[src/rtl/divider_pkg.sv]
`default_nettype none
// ============================================================================
// Module      : divider_pkg
// Description : Shared types and helpers for the sequential restoring divider.
//               - div_state_t : FSM state encoding (IDLE, CALC, DONE)
//               - cnt_width() : iteration counter width for an N-bit divider
// Revision    : 1.0 - initial release
// ============================================================================
package divider_pkg;

    typedef enum logic [1:0] {
        IDLE = 2'd0,
        CALC = 2'd1,
        DONE = 2'd2
    } div_state_t;

    // Counter must index iterations 0..N-1.
    function automatic int cnt_width(input int n);
        return (n > 1) ? $clog2(n) : 1;
    endfunction

endpackage : divider_pkg
`default_nettype wire

[src/rtl/prefix_sub.sv]
`default_nettype none
// ============================================================================
// Module      : prefix_sub
// Description : Combinational W-bit subtractor diff = a + ~b + 1 whose carry
//               chain is a Kogge-Stone parallel-prefix tree with cin = 1.
// Ports       : a, b       - W-bit unsigned operands
//               diff       - a - b modulo 2^W
//               no_borrow  - final carry out, 1 iff a >= b
// Revision    : 1.0 - initial release
// ============================================================================
module prefix_sub #(
    parameter int W = 33
) (
    input  logic [W-1:0] a,
    input  logic [W-1:0] b,
    output logic [W-1:0] diff,
    output logic         no_borrow
);

    localparam int STAGES = (W > 1) ? $clog2(W) : 1;

    logic [W-1:0] w_bn;
    logic [W-1:0] w_p;
    logic [W-1:0] w_g;
    logic [W-1:0] w_grp_g;
    logic [W-1:0] w_grp_p;

    assign w_bn = ~b;
    assign w_p  = a ^ w_bn;
    assign w_g  = a & w_bn;

    // Group generate over [i:0] including the carry-in. Bits are updated from
    // the top down inside each stage so every bit combines with the lower
    // neighbour's value from the previous stage.
    always_comb begin
        w_grp_g    = w_g;
        w_grp_p    = w_p;
        // cin = 1 folds into bit 0: carry out of bit 0 is g0 | p0.
        w_grp_g[0] = w_g[0] | w_p[0];
        for (int s = 0; s < STAGES; s++) begin
            for (int i = W - 1; i >= (1 << s); i--) begin
                w_grp_g[i] = w_grp_g[i] | (w_grp_p[i] & w_grp_g[i - (1 << s)]);
                w_grp_p[i] = w_grp_p[i] & w_grp_p[i - (1 << s)];
            end
        end
    end

    assign diff      = w_p ^ {w_grp_g[W-2:0], 1'b1};
    assign no_borrow = w_grp_g[W-1];

endmodule : prefix_sub
`default_nettype wire

[src/rtl/seq_divider.sv]
`default_nettype none
// ============================================================================
// Module      : seq_divider
// Description : Multi-cycle unsigned radix-2 restoring divider, one quotient
//               bit per cycle, valid/ready handshakes on operands and result.
// Ports       : clk, rst_n (async, active low)
//               in_valid/in_ready, dividend, divisor        - operand side
//               out_valid/out_ready, quotient, remainder,
//               div_by_zero                                 - result side
//               busy                                        - CALC or DONE
// Revision    : 1.0 - initial release
// ============================================================================
module seq_divider
    import divider_pkg::*;
#(
    parameter int N = 32
) (
    input  logic         clk,
    input  logic         rst_n,
    input  logic         in_valid,
    output logic         in_ready,
    input  logic [N-1:0] dividend,
    input  logic [N-1:0] divisor,
    output logic         out_valid,
    input  logic         out_ready,
    output logic [N-1:0] quotient,
    output logic [N-1:0] remainder,
    output logic         div_by_zero,
    output logic         busy
);

    localparam int            CW     = cnt_width(N);
    localparam logic [CW-1:0] c_LAST = CW'(N - 1);

    div_state_t    r_state;
    div_state_t    w_next;
    logic [CW-1:0] r_cnt;
    logic [N:0]    r_r;        // partial remainder
    logic [N-1:0]  r_q;        // quotient being assembled
    logic [N-1:0]  r_d;        // working dividend, MSB feeds R each step
    logic [N-1:0]  r_divisor;
    logic [N-1:0]  r_quot;
    logic [N-1:0]  r_rem;
    logic          r_dbz;
    logic          r_out_valid;

    logic          w_accept;
    logic          w_div_zero;
    logic [N:0]    w_rsh;
    logic [N:0]    w_diff;
    logic          w_no_borrow;
    logic          w_unused_r_msb;

    assign w_accept       = in_valid && (r_state == IDLE);
    assign w_div_zero     = (divisor == '0);
    assign w_rsh          = {r_r[N-1:0], r_d[N-1]};
    // A restoring step never leaves R[N] set, so the top bit is not consumed.
    assign w_unused_r_msb = r_r[N];

    prefix_sub #(
        .W (N + 1)
    ) u_sub (
        .a         (w_rsh),
        .b         ({1'b0, r_divisor}),
        .diff      (w_diff),
        .no_borrow (w_no_borrow)
    );

    // ---------------- FSM ----------------
    always_ff @(posedge clk or negedge rst_n) begin
        if (!rst_n) begin
            r_state <= IDLE;
        end else begin
            r_state <= w_next;
        end
    end

    always_comb begin
        w_next   = r_state;
        in_ready = 1'b0;
        busy     = 1'b0;
        case (r_state)
            IDLE: begin
                in_ready = 1'b1;
                if (w_accept) begin
                    w_next = w_div_zero ? DONE : CALC;
                end
            end
            CALC: begin
                busy = 1'b1;
                if (r_cnt == c_LAST) begin
                    w_next = DONE;
                end
            end
            DONE: begin
                busy = 1'b1;
                if (r_out_valid && out_ready) begin
                    w_next = IDLE;
                end
            end
            default: w_next = IDLE;
        endcase
    end

    // ---------------- Datapath ----------------
    always_ff @(posedge clk or negedge rst_n) begin
        if (!rst_n) begin
            r_cnt       <= '0;
            r_r         <= '0;
            r_q         <= '0;
            r_d         <= '0;
            r_divisor   <= '0;
            r_quot      <= '0;
            r_rem       <= '0;
            r_dbz       <= 1'b0;
            r_out_valid <= 1'b0;
        end else begin
            case (r_state)
                IDLE: begin
                    if (w_accept) begin
                        r_d       <= dividend;
                        r_divisor <= divisor;
                        r_r       <= '0;
                        r_q       <= '0;
                        r_cnt     <= '0;
                        // Divide-by-zero skips CALC and presents its result
                        // on the very next cycle.
                        if (w_div_zero) begin
                            r_quot      <= '1;
                            r_rem       <= dividend;
                            r_dbz       <= 1'b1;
                            r_out_valid <= 1'b1;
                        end
                    end
                end
                CALC: begin
                    r_r   <= w_no_borrow ? w_diff : w_rsh;
                    r_q   <= {r_q[N-2:0], w_no_borrow};
                    r_d   <= {r_d[N-2:0], 1'b0};
                    r_cnt <= r_cnt + 1'b1;
                end
                DONE: begin
                    // First DONE cycle registers the result; afterwards hold
                    // until the consumer takes it.
                    if (!r_out_valid) begin
                        r_quot      <= r_q;
                        r_rem       <= r_r[N-1:0];
                        r_out_valid <= 1'b1;
                    end else if (out_ready) begin
                        r_out_valid <= 1'b0;
                        r_dbz       <= 1'b0;
                    end
                end
                default: ;
            endcase
        end
    end

    assign out_valid   = r_out_valid;
    assign quotient    = r_quot;
    assign remainder   = r_rem;
    assign div_by_zero = r_dbz;

endmodule : seq_divider
`default_nettype wire

[config.mk]
export PLATFORM = ihp-sg13g2
export DESIGN_NAME = seq_divider
export DESIGN_NICKNAME = d
export VERILOG_FILES = /design/src/rtl/divider_pkg.sv /design/src/rtl/prefix_sub.sv /design/src/rtl/seq_divider.sv
export SDC_FILE = /design/constraint.sdc
export NUM_CORES = 1
export LEC_CHECK = 0
export BUFFER_PORTS_ARGS = -buffer_cell sg13g2_buf_2
export CAP_MARGIN = 20
export CORE_MARGIN = 20
export CORE_UTILIZATION = 50
export DETAILED_ROUTE_END_ITERATION = 16
export PLACE_DENSITY_LB_ADDON = 0.1
export SLEW_MARGIN = 30
export SYNTH_ARGS = -nofsm -noshare
export SYNTH_HDL_FRONTEND = slang
export SYNTH_SLANG_ARGS = --single-unit
[constraint.sdc]
create_clock -name clk -period 3.9 [get_ports clk]
set_clock_uncertainty 0.15 [all_clocks]
set_input_delay 0.195 -clock clk [delete_from_list [all_inputs] [get_ports clk]]
set_output_delay 0.195 -clock clk [all_outputs]
set_load 0.01 [all_outputs]
==> run_results.csv, run 1 <==
group,metric,value,unit
sta,setup_violations,0,
sta,maxSlewHeadroom,82.8,%
worst_setup_path,cp-end-kind,"register",
detailed_routing,vias,8917,
detailed_routing,metal2_length,20000,um
power_and_ir_drop,ir_drop,0.00657,V
synthesis,avgSynthCellArea,15.7,um^2
global_routing,grt_max_degree,9,
cts,root_buffer,"buf_8",
die,rows,51,
detailed_routing,vias_per_cell,6.03,
die,die_w,236,um
synthesis,synth.area.mux_share,1.89,%
sta,min_period_over_period,75.8,%
synthesis,synth_comb_area_leader,"compound AO/OA/AOI/OAI gates",
sta,hold_viol,0,
finish,drive_gt1_share,13.0,%
worst_setup_path,startpoint_type,"register",
cts,cts_tree,"done",
finish,fin_util,60.8,%
detailed_routing,route.metal4.wl,906,um
finish,final_area,0.0229,mm^2
die,dieArea,0.0558,mm^2
finish,fin_cells,1479,
die,n_tap_cell,0,
cts,cts_made_buffers,31,
global_routing,grt_pass1_wl,58900,um
sta,rsz0062_at_grt,"false",
detailed_routing,remaining_drc_errors,0,
detailed_routing,wl_per_cell,25.8,um
power_and_ir_drop,p_per_area,399,mW/mm^2
die,start_util,51.0,%
cts,cts_setup_buffers,0,
cts,clk_latency,0.30,ns
sta,worst_pin_slew,0.432,ns
global_routing,track_usage,8.82,%
sta,tns,0,ns
sta,period_minus_slack,2.96,ns
detailed_routing,wirelength,38100,um
cts,clock_path_buffers,3,
synthesis,ys_types,36,
placement,place_area,0.0205,mm^2
synthesis,ys_ff_latch,201,
placement,place_congestion,0.511,
job,cap_viol_max_count,0,
cts,clk_pin_slew,0.03,ns
worst_setup_path,worstSetupPathType,"register to register",
worst_setup_path,crit_required,3.94,ns
cts,htreeDepth,2,
worst_setup_path,crit_arrival,2.99,ns
finish,syn_to_final_growth,19.3,%
global_routing,grt_pass1_vias,9076,
power_and_ir_drop,cellLeakagePower,1080,nW
cts,clock_sinks,201,
finish,insertedDiodeCount,0,
synthesis,synth_area,0.0192,mm^2
detailed_routing,ant_nets,0,
die,ios,136,
synthesis,synth_cells,1226,
placement,dp_hpwl,29600,um
detailed_routing,drtIter0Drc,398,
synthesis,ys.warnings.count,1,
die,die_h,236,um
sta,fmax,0.338,GHz
sta,drv_fanout,0,
global_routing,antenna_found_initial,0,
min_path,hp-class,"input pin to register",
placement,dp.cells,1380,
synthesis,synth_xor_area_share,4.98,%
synthesis,yosys.area_share.simple,16.3,%
placement,io_buffers,135,
finish,finalNetCount,1545,
detailed_routing,wl_metal3,17100,um
global_routing,grt_overflow,0,
cts,cts_resized,0,
die,fp.coreArea,0.0378,mm^2
synthesis,syn_nets,1294,
detailed_routing,dr.pass1.iters,5,
synthesis,synth_compound_area_share,17.0,%
worst_setup_path,crit_fanout,8,
outcome,status,"complete, no violations",
sta,maxSlewViolCount,0,
synthesis,yosysSeqAreaShare,51.2,%
==> area by class of cell <==
cell class | instances | area, um^2
fill | 1952 | 14800
sequential | 201 | 9850
multi-input combinational | 779 | 7740
timing repair buffer | 311 | 3080
clock buffer | 34 | 1430
inverter | 153 | 836
clock inverter | 1 | 5.44
==> synth_stat cells, drive strengths merged <==
master,count,area share [%]
dfrbpq,201,51
inv,153,4.3
nand2,130,4.9
o21ai,119,5.6
a21oi,99,4.7
buf,93,4.3
a22oi,88,5.0
nor2,58,2.4
and2,57,2.7
xnor2,44,3.3
nand2b,32,1.6
xor2,22,1.7
nor2b,21,0.99
mux2,20,1.9
a221oi,16,1.2
nor3,15,0.86
nand3,13,0.61
nand4,11,0.62
nor4,11,0.68
a21o,8,0.53
or4,4,0.30
or2,3,0.14
or3,3,0.20
and3,2,0.13
nand3b,2,0.13
and4,1,0.075
==> per-layer routing <==
metal	up-vias	global-route usage (%)	share of wire [%]
Metal1	4745	-	-
Metal2	4009	21.4	53
Metal3	163	14.5	45
Metal4	0	0.126	2.4
Metal5	-	0	0
==> path summary, 6_finish.rpt <==
kind / startpoint / to / slack (ns) / cells past startpoint
hold reg to reg: remainder[17] / remainder[17] / 0.13 / 2
hold / removal: dividend[19] / remainder[19] / 0.03 / 3
max in group asynchronous: rst_n / quotient[23] / 2.11 / 7
min in group asynchronous: rst_n / r_r[28] / 0.37 / 2
setup / recovery: r_r[13] / r_r[3] / 0.94 / 14
setup reg to reg: r_r[13] / r_r[3] / 0.94 / 14
==> critical path: stages, from the launching register on <==
cell and delay [ns]:
dfrbpq_1 0.24, xnor2_1 0.15, nand4_1 0.25, nand2b_2 0.17, o21ai_1 0.33, a221oi_1 0.21
a221oi_1 0.23, nand3b_1 0.13, nand3_1 0.24, buf_1 0.19, buf_1 0.21, nor2_1 0.11
xor2_1 0.12, a22oi_1 0.07, inv_1 0.04
==> through the flow <==
step / total power (W) / hold slack (ns) / worst slack, ns
2_1_floorplan: 0.00676 / 0.113 / 1.67
3_3_place_gp: 0.00729 / 0.122 / 1.05
3_5_place_dp: 0.00736 / 0.128 / 0.954
4_1_cts: 0.00917 / 0.00473 / 0.929
5_1_grt: 0.00969 / 0.0121 / 0.649
6_report: 0.00915 / 0.0272 / 0.943
==> cell families after synthesis <==
logic type / count (synthesis)
compound gates: 330
xor+xnor: 66
simple gates: 363
buf+inv: 246
mux: 20
flops: 201
==> state kept, by name, summed over array words and instances (netlist names) <==
name and flops:
remainder 32, r_cnt 5, r_d 32, quotient 32, r_divisor 32, r_state 2
r_q 32, div_by_zero 1, out_valid 1, r_r 32
==> timing repair <==
item / in CTS / in global routing
hold buffers: 64 / 0
setup endpoints to repair: 0 / 0
hold endpoints to repair: 75 / 0
==> layout by cell type (no fill, tap or decap), types with 8 or more instances in the layout <==
master,Yosys,final
dfrbpq_1,201,201
inv_1,151,152
buf_2,10,136
nand2_1,130,130
o21ai_1,119,119
buf_1,75,111
a21oi_1,97,97
a22oi_1,88,88
dlygate4sd3_1,0,64
and2_1,57,57
nor2_1,46,46
xnor2_1,44,44
nand2b_1,30,30
buf_16,1,29
xor2_1,22,22
nor2b_1,21,21
mux2_1,20,20
a221oi_1,16,16
nand3_1,13,13
nor2_2,12,12
nand4_1,11,11
nor3_1,11,11
nor4_1,10,10
a21o_1,8,8
==> power by group <==
part / total, W / switching [W] / internal, W
combinational: 0.00303 / 0.00164 / 0.00139
sequential: 0.00436 / 0.000453 / 0.00390
clock: 0.00176 / 0.000594 / 0.00117
total: 0.00915 / 0.00268 / 0.00646
(Power assumes the default switching activity.)
==> run 2: changes to the inputs <==
==> constraint.sdc (replaced) <==
create_clock -name clk -period 2.4 [get_ports clk]
set_clock_uncertainty 0.15 [all_clocks]
set_input_delay 0.12 -clock clk [delete_from_list [all_inputs] [get_ports clk]]
set_output_delay 0.12 -clock clk [all_outputs]
set_load 0.01 [all_outputs]
==> run 2 against run 1 <==
The flow now finishes with violations (setup timing). Largest power group unchanged. Combinational power rose by 95%. Setup slack got worse by 0.95 ns. Design area rose by 3.7%. Clock-buffer cell count did not move. Sequential power rose by 61%. Global-route usage rose by 0.45 points. Flip-flop and latch count did not move. First-iteration DRC count rose by 12%. Sequential share of layout area fell by 1.5 points. Core utilization rose by 2.3 points. Total power rose by 73%.
==> run_results.csv, run 2 (synthesis results as in run 1) <==
group,metric,value,unit
cts,clk_latency,0.31,ns
worst_setup_path,startpoint_type,"register",
global_routing,grt_pass1_vias,9424,
placement,dp_hpwl,30500,um
detailed_routing,dr.pass1.iters,4,
global_routing,track_usage,9.27,%
detailed_routing,ant_nets,0,
global_routing,grt_overflow,0,
die,ios,136,
global_routing,grt_pass1_wl,61600,um
worst_setup_path,crit_fanout,5,
sta,maxSlewViolCount,0,
finish,syn_to_final_growth,23.7,%
die,die_w,236,um
sta,period_minus_slack,2.40,ns
power_and_ir_drop,cellLeakagePower,1030,nW
worst_setup_path,cp-end-kind,"register",
sta,timing.hold.ws,0.0896,ns
detailed_routing,route.metal4.wl,705,um
worst_setup_path,crit_required,2.42,ns
detailed_routing,drtIter0Drc,444,
placement,io_buffers,135,
finish,final_area,0.0238,mm^2
finish,insertedDiodeCount,0,
finish,finalNetCount,1623,
detailed_routing,wl_per_cell,25.6,um
sta,rsz0062_at_grt,"true",
detailed_routing,vias,9230,
cts,cts_tree,"done",
worst_setup_path,worstSetupPathType,"register to register",
min_path,hp-class,"input pin to async pin",
detailed_routing,wl_metal3,17800,um
sta,drv_fanout,0,
sta,min_period_over_period,100,%
sta,layout_setup_ws,-0.00422,ns
sta,fmax,0.416,GHz
die,dieArea,0.0558,mm^2
detailed_routing,metal2_length,21400,um
cts,cts_made_buffers,31,
finish,final_common_cell,"dfrbpq_1",
global_routing,grt_max_degree,9,
sta,maxSlewHeadroom,86.0,%
cts,clock_path_buffers,3,
detailed_routing,vias_per_cell,5.93,
finish,mostFrequentLayoutCells,"194 x dfrbpq_1, 165 x buf_1, 152 x inv_1",
global_routing,antenna_found_initial,0,
detailed_routing,remaining_drc_errors,0,
power_and_ir_drop,ir_drop,0.0328,V
job,cap_viol_max_count,0,
die,die_h,236,um
die,start_util,51.0,%
outcome,status,"finished, violations left",
sta,tns,-0.00422,ns
worst_setup_path,crit_arrival,2.42,ns
die,n_tap_cell,0,
die,rows,51,
cts,htreeDepth,2,
worst_setup_path,r2r_setup_slack,-0.004,ns
die,fp.coreArea,0.0378,mm^2
sta,hold_viol,0,
cts,clock_sinks,201,
placement,place_area,0.0209,mm^2
placement,place_congestion,0.508,
cts,root_buffer,"buf_8",
power_and_ir_drop,p_per_area,664,mW/mm^2
outcome,violations,"setup timing",
sta,setup_violations,1,
finish,drive_gt1_share,15.6,%
sta,worst_pin_slew,0.351,ns
cts,clk_pin_slew,0.03,ns
detailed_routing,wirelength,39900,um
[run 2: cell count changes in the layout (fill, tap and decap cells not counted), moves of 5 or more]
cell      previous run  this run
buf_2              136       151
nand2_1            130       125
buf_1              111       165
dfrbpq_1           201       194
nand2_2              0         5
dfrbpq_2             0         7
buf_8                5        11
[run 2: metal layers]
metal | GRT usage, % | vias to the layer above | part of all wire (%)
Metal4 | 0 | 0 | 1.8
Metal2 | 22.9 | 4181 | 54
Metal1 | - | 4900 | -
Metal5 | 0 | - | 0
Metal3 | 15.0 | 149 | 45
[run 2: metrics by stage]
stage	setup WS, ns	std cells	util (%)	power [W]
3_5_place_dp	-0.0492	1431	55.3	0.0123
4_1_cts	0.000355	1535	62.1	0.0153
6_report	-0.00422	1557	63.1	0.0158
3_3_place_gp	-0.0297	1431	55.3	0.0122
2_1_floorplan	0.172	1226	-	0.0110
5_1_grt	-0.157	1557	63.1	0.0167
[run 2: worst paths after layout]
check	start	endpoint	cells after the start
setup / recovery	r_r[6]	r_r[28]	16
hold / removal	rst_n	r_d[17]	2
setup reg to reg	r_r[6]	r_r[28]	16
hold reg to reg	remainder[28]	remainder[28]	2
max in group asynchronous	rst_n	remainder[4]	4
min in group clk	remainder[28]	remainder[28]	2
[run 2: repair_timing]
item | in CTS | in global routing
cloned | 0 | 0
endpoints found under the hold margin | 100 | 0
endpoints found under the setup margin | 6 | 32
setup buffers | 3 | 24
gates resized for setup | 2 | 43
hold buffers | 66 | 0
pin swaps | 4 | 48
[run 2: where the power goes]
| group | switching [W] | internal [W] | total, W |
|---|---|---|---|
| Clock | 0.000984 | 0.00190 | 0.00288 |
| Combinational | 0.00304 | 0.00287 | 0.00591 |
| Sequential | 0.000661 | 0.00635 | 0.00701 |
[run 2: worst max-delay path, stage by stage, from the launching register on]
cell      delay (ns)
dfrbpq_1        0.21
nor2b_2         0.16
a21oi_1         0.11
o21ai_1         0.12
a221oi_1        0.11
o21ai_1         0.23
buf_2           0.16
o21ai_1         0.10
buf_2           0.10
a221oi_1        0.13
buf_2           0.13
nor3_2          0.05
a221oi_1        0.13
or3_1           0.14
a21oi_2         0.06
xnor2_1         0.09
o21ai_1         0.09
[run 2: layout make-up]
type,count,area (um^2)
Sequential cell,201,9860
Timing Repair Buffer,389,3830
Fill cell,1941,13900
Inverter,153,836
Clock inverter,1,5.44
Multi-Input combinational cell,779,7840
Clock buffer,34,1430
==> run 3: changes to the inputs <==
--- a/config.mk
+++ b/config.mk
@@ -10,7 +10,7 @@
 export CORE_MARGIN = 20
 export CORE_UTILIZATION = 50
 export DETAILED_ROUTE_END_ITERATION = 16
-export PLACE_DENSITY_LB_ADDON = 0.1
+export PLACE_DENSITY = 0.82
 export SLEW_MARGIN = 30
 export SYNTH_ARGS = -nofsm -noshare
 export SYNTH_HDL_FRONTEND = slang
==> run 3 against run 2 <==
The run still ends with setup timing unresolved. Sequential power grew 0.7%. Critical path depth grew 1. Clock power is essentially flat. Routed wire length grew 4.0%. Global-route usage grew 0.18 points. Via count grew 3.4%. Clock-buffer cell count is the same. Design area grew 0.18%.
==> run_results.csv, run 3 (synthesis results as in run 1) <==
group,metric,value,unit
sta,drv_fanout,0,
worst_setup_path,cp-end-kind,"register",
placement,dp.cells,1425,
finish,multi_input_area,0.00784,mm^2
detailed_routing,wirelength,41500,um
sta,hold_viol,0,
detailed_routing,vias_per_cell,6.13,
sta,tns,-0.000904,ns
die,die_h,236,um
min_path,hp-class,"input pin to async pin",
worst_setup_path,worstSetupPathType,"register to register",
die,ios,136,
detailed_routing,ant_nets,0,
power_and_ir_drop,ir_drop,0.00677,V
global_routing,grt_overflow,0,
worst_setup_path,crit_arrival,2.43,ns
cts,clk_latency,0.31,ns
finish,syn_to_final_growth,24.0,%
placement,place_congestion,0.529,
global_routing,grt_pass1_vias,9251,
job,cap_viol_max_count,0,
cts,clk_pin_slew,0.03,ns
cts,htreeDepth,2,
sta,min_period_over_period,100,%
cts,root_buffer,"buf_8",
finish,drive_gt1_share,15.4,%
finish,insertedDiodeCount,0,
die,dieArea,0.0558,mm^2
worst_setup_path,crit_fanout,4,
finish,nFillCells,1852,
power_and_ir_drop,p_per_area,673,mW/mm^2
cts,cts_made_buffers,31,
worst_setup_path,crit_required,2.43,ns
detailed_routing,remaining_drc_errors,0,
cts,clock_path_buffers,3,
outcome,status,"finished, violations left",
sta,rsz0062_at_grt,"true",
cts,cts_tree,"done",
die,die_w,236,um
finish,fin_cells,1557,
die,rows,51,
die,n_tap_cell,0,
detailed_routing,dr.pass1.iters,5,
sta,maxSlewViolCount,0,
global_routing,grt_pass1_wl,62600,um
worst_setup_path,startpoint_type,"register",
sta,layout_setup_ws,-0.000904,ns
cts,clock_sinks,201,
global_routing,grt_max_degree,9,
detailed_routing,wl_per_cell,26.7,um
sta,fmax,0.417,GHz
sta,setup_violations,1,
finish,seq_area,0.00986,mm^2
global_routing,track_usage,9.44,%
global_routing,antenna_found_initial,0,
sta,maxSlewHeadroom,88.7,%
placement,dp_hpwl,31100,um
detailed_routing,vias,9546,
sta,worst_pin_slew,0.282,ns
outcome,violations,"setup timing",
die,start_util,51.0,%
power_and_ir_drop,cellLeakagePower,1050,nW
finish,mostFrequentLayoutCells,"194 x dfrbpq_1, 170 x buf_1, 150 x inv_1",
finish,finalNetCount,1623,
finish,final_common_cell,"dfrbpq_1",
sta,period_minus_slack,2.40,ns
detailed_routing,drtIter0Drc,495,
placement,io_buffers,135,
die,fp.coreArea,0.0378,mm^2
[run 3: changes by cell type in the layout (fill, tap and decap cells not counted), sizes merged]
cell / change
buf: -2
dlygate4sd3: +2
[run 3: timing repair]
action                                  in CTS  in global routing
hold buffers                                68                  0
endpoints found under the setup margin      24                 33
setup buffers                                6                 23
pin swaps                                    4                 59
resized for setup                            1                 46
hold endpoints to repair                    98                  0
[run 3: layer usage]
metal   global-route usage, %  wire, um  vias up  part of all wire (%)
Metal2                   24.4     22100     4313                    53
Metal4                  0.252      1780        4                   4.3
Metal3                   14.3     17600      321                    42
Metal1                      -         -     4908                     -
Metal5                      0        10        -                 0.024
[run 3: where the power goes]
part,internal (W),switching (W)
Combinational,0.00294,0.00317
Sequential,0.00635,0.000703
Clock,0.00190,0.000980
[run 3: final cells by class]
class,count,area share (%)
multi-input cells,779,32.9
clock buffers,34,6.01
clock inverters,1,0.0228
inverters,153,3.52
repair buffers,389,16.2
flip-flops and latches,201,41.3
[run 3: path summary, 6_finish.rpt]
path / from / to / slack (ns) / depth (start not counted)
max in group asynchronous: rst_n / quotient[2] / 1.39 / 5
max: r_divisor[14] / r_r[27] / -0.0009 / 17
min in group clk: remainder[10] / remainder[10] / 0.13 / 2
min reg2reg: remainder[10] / remainder[10] / 0.13 / 2
min: rst_n / r_r[25] / 0.06 / 2
max reg2reg: r_divisor[14] / r_r[27] / -0.0009 / 17
[run 3: critical path, cell delays in order, from the launching register on]
cell and delay (ns):
dfrbpq_2 0.20, xnor2_1 0.14, nand4_1 0.15, buf_2 0.12, buf_1 0.07, nand2b_2 0.09, o21ai_1 0.16, buf_2 0.14
o21ai_1 0.10, buf_1 0.09, a221oi_1 0.15, buf_1 0.13, nor3_2 0.05, a21oi_1 0.09, xnor2_1 0.13, nand2_1 0.10
xnor2_1 0.11, o21ai_1 0.08
[run 3: per-stage QoR]
step	setup WS, ns	hold WS, ns	area, um^2	utilization [%]	power, W
floorplan	0.172	0.0656	19200	-	0.0110
global placement	0.0276	0.123	20800	55.1	0.0120
detailed placement	-0.102	0.126	20800	55.1	0.0122
CTS	0.00373	0.0371	23400	62.0	0.0152
global route	-0.197	0.0479	23900	63.2	0.0169
finish	-0.000904	0.0584	23900	63.2	0.0160
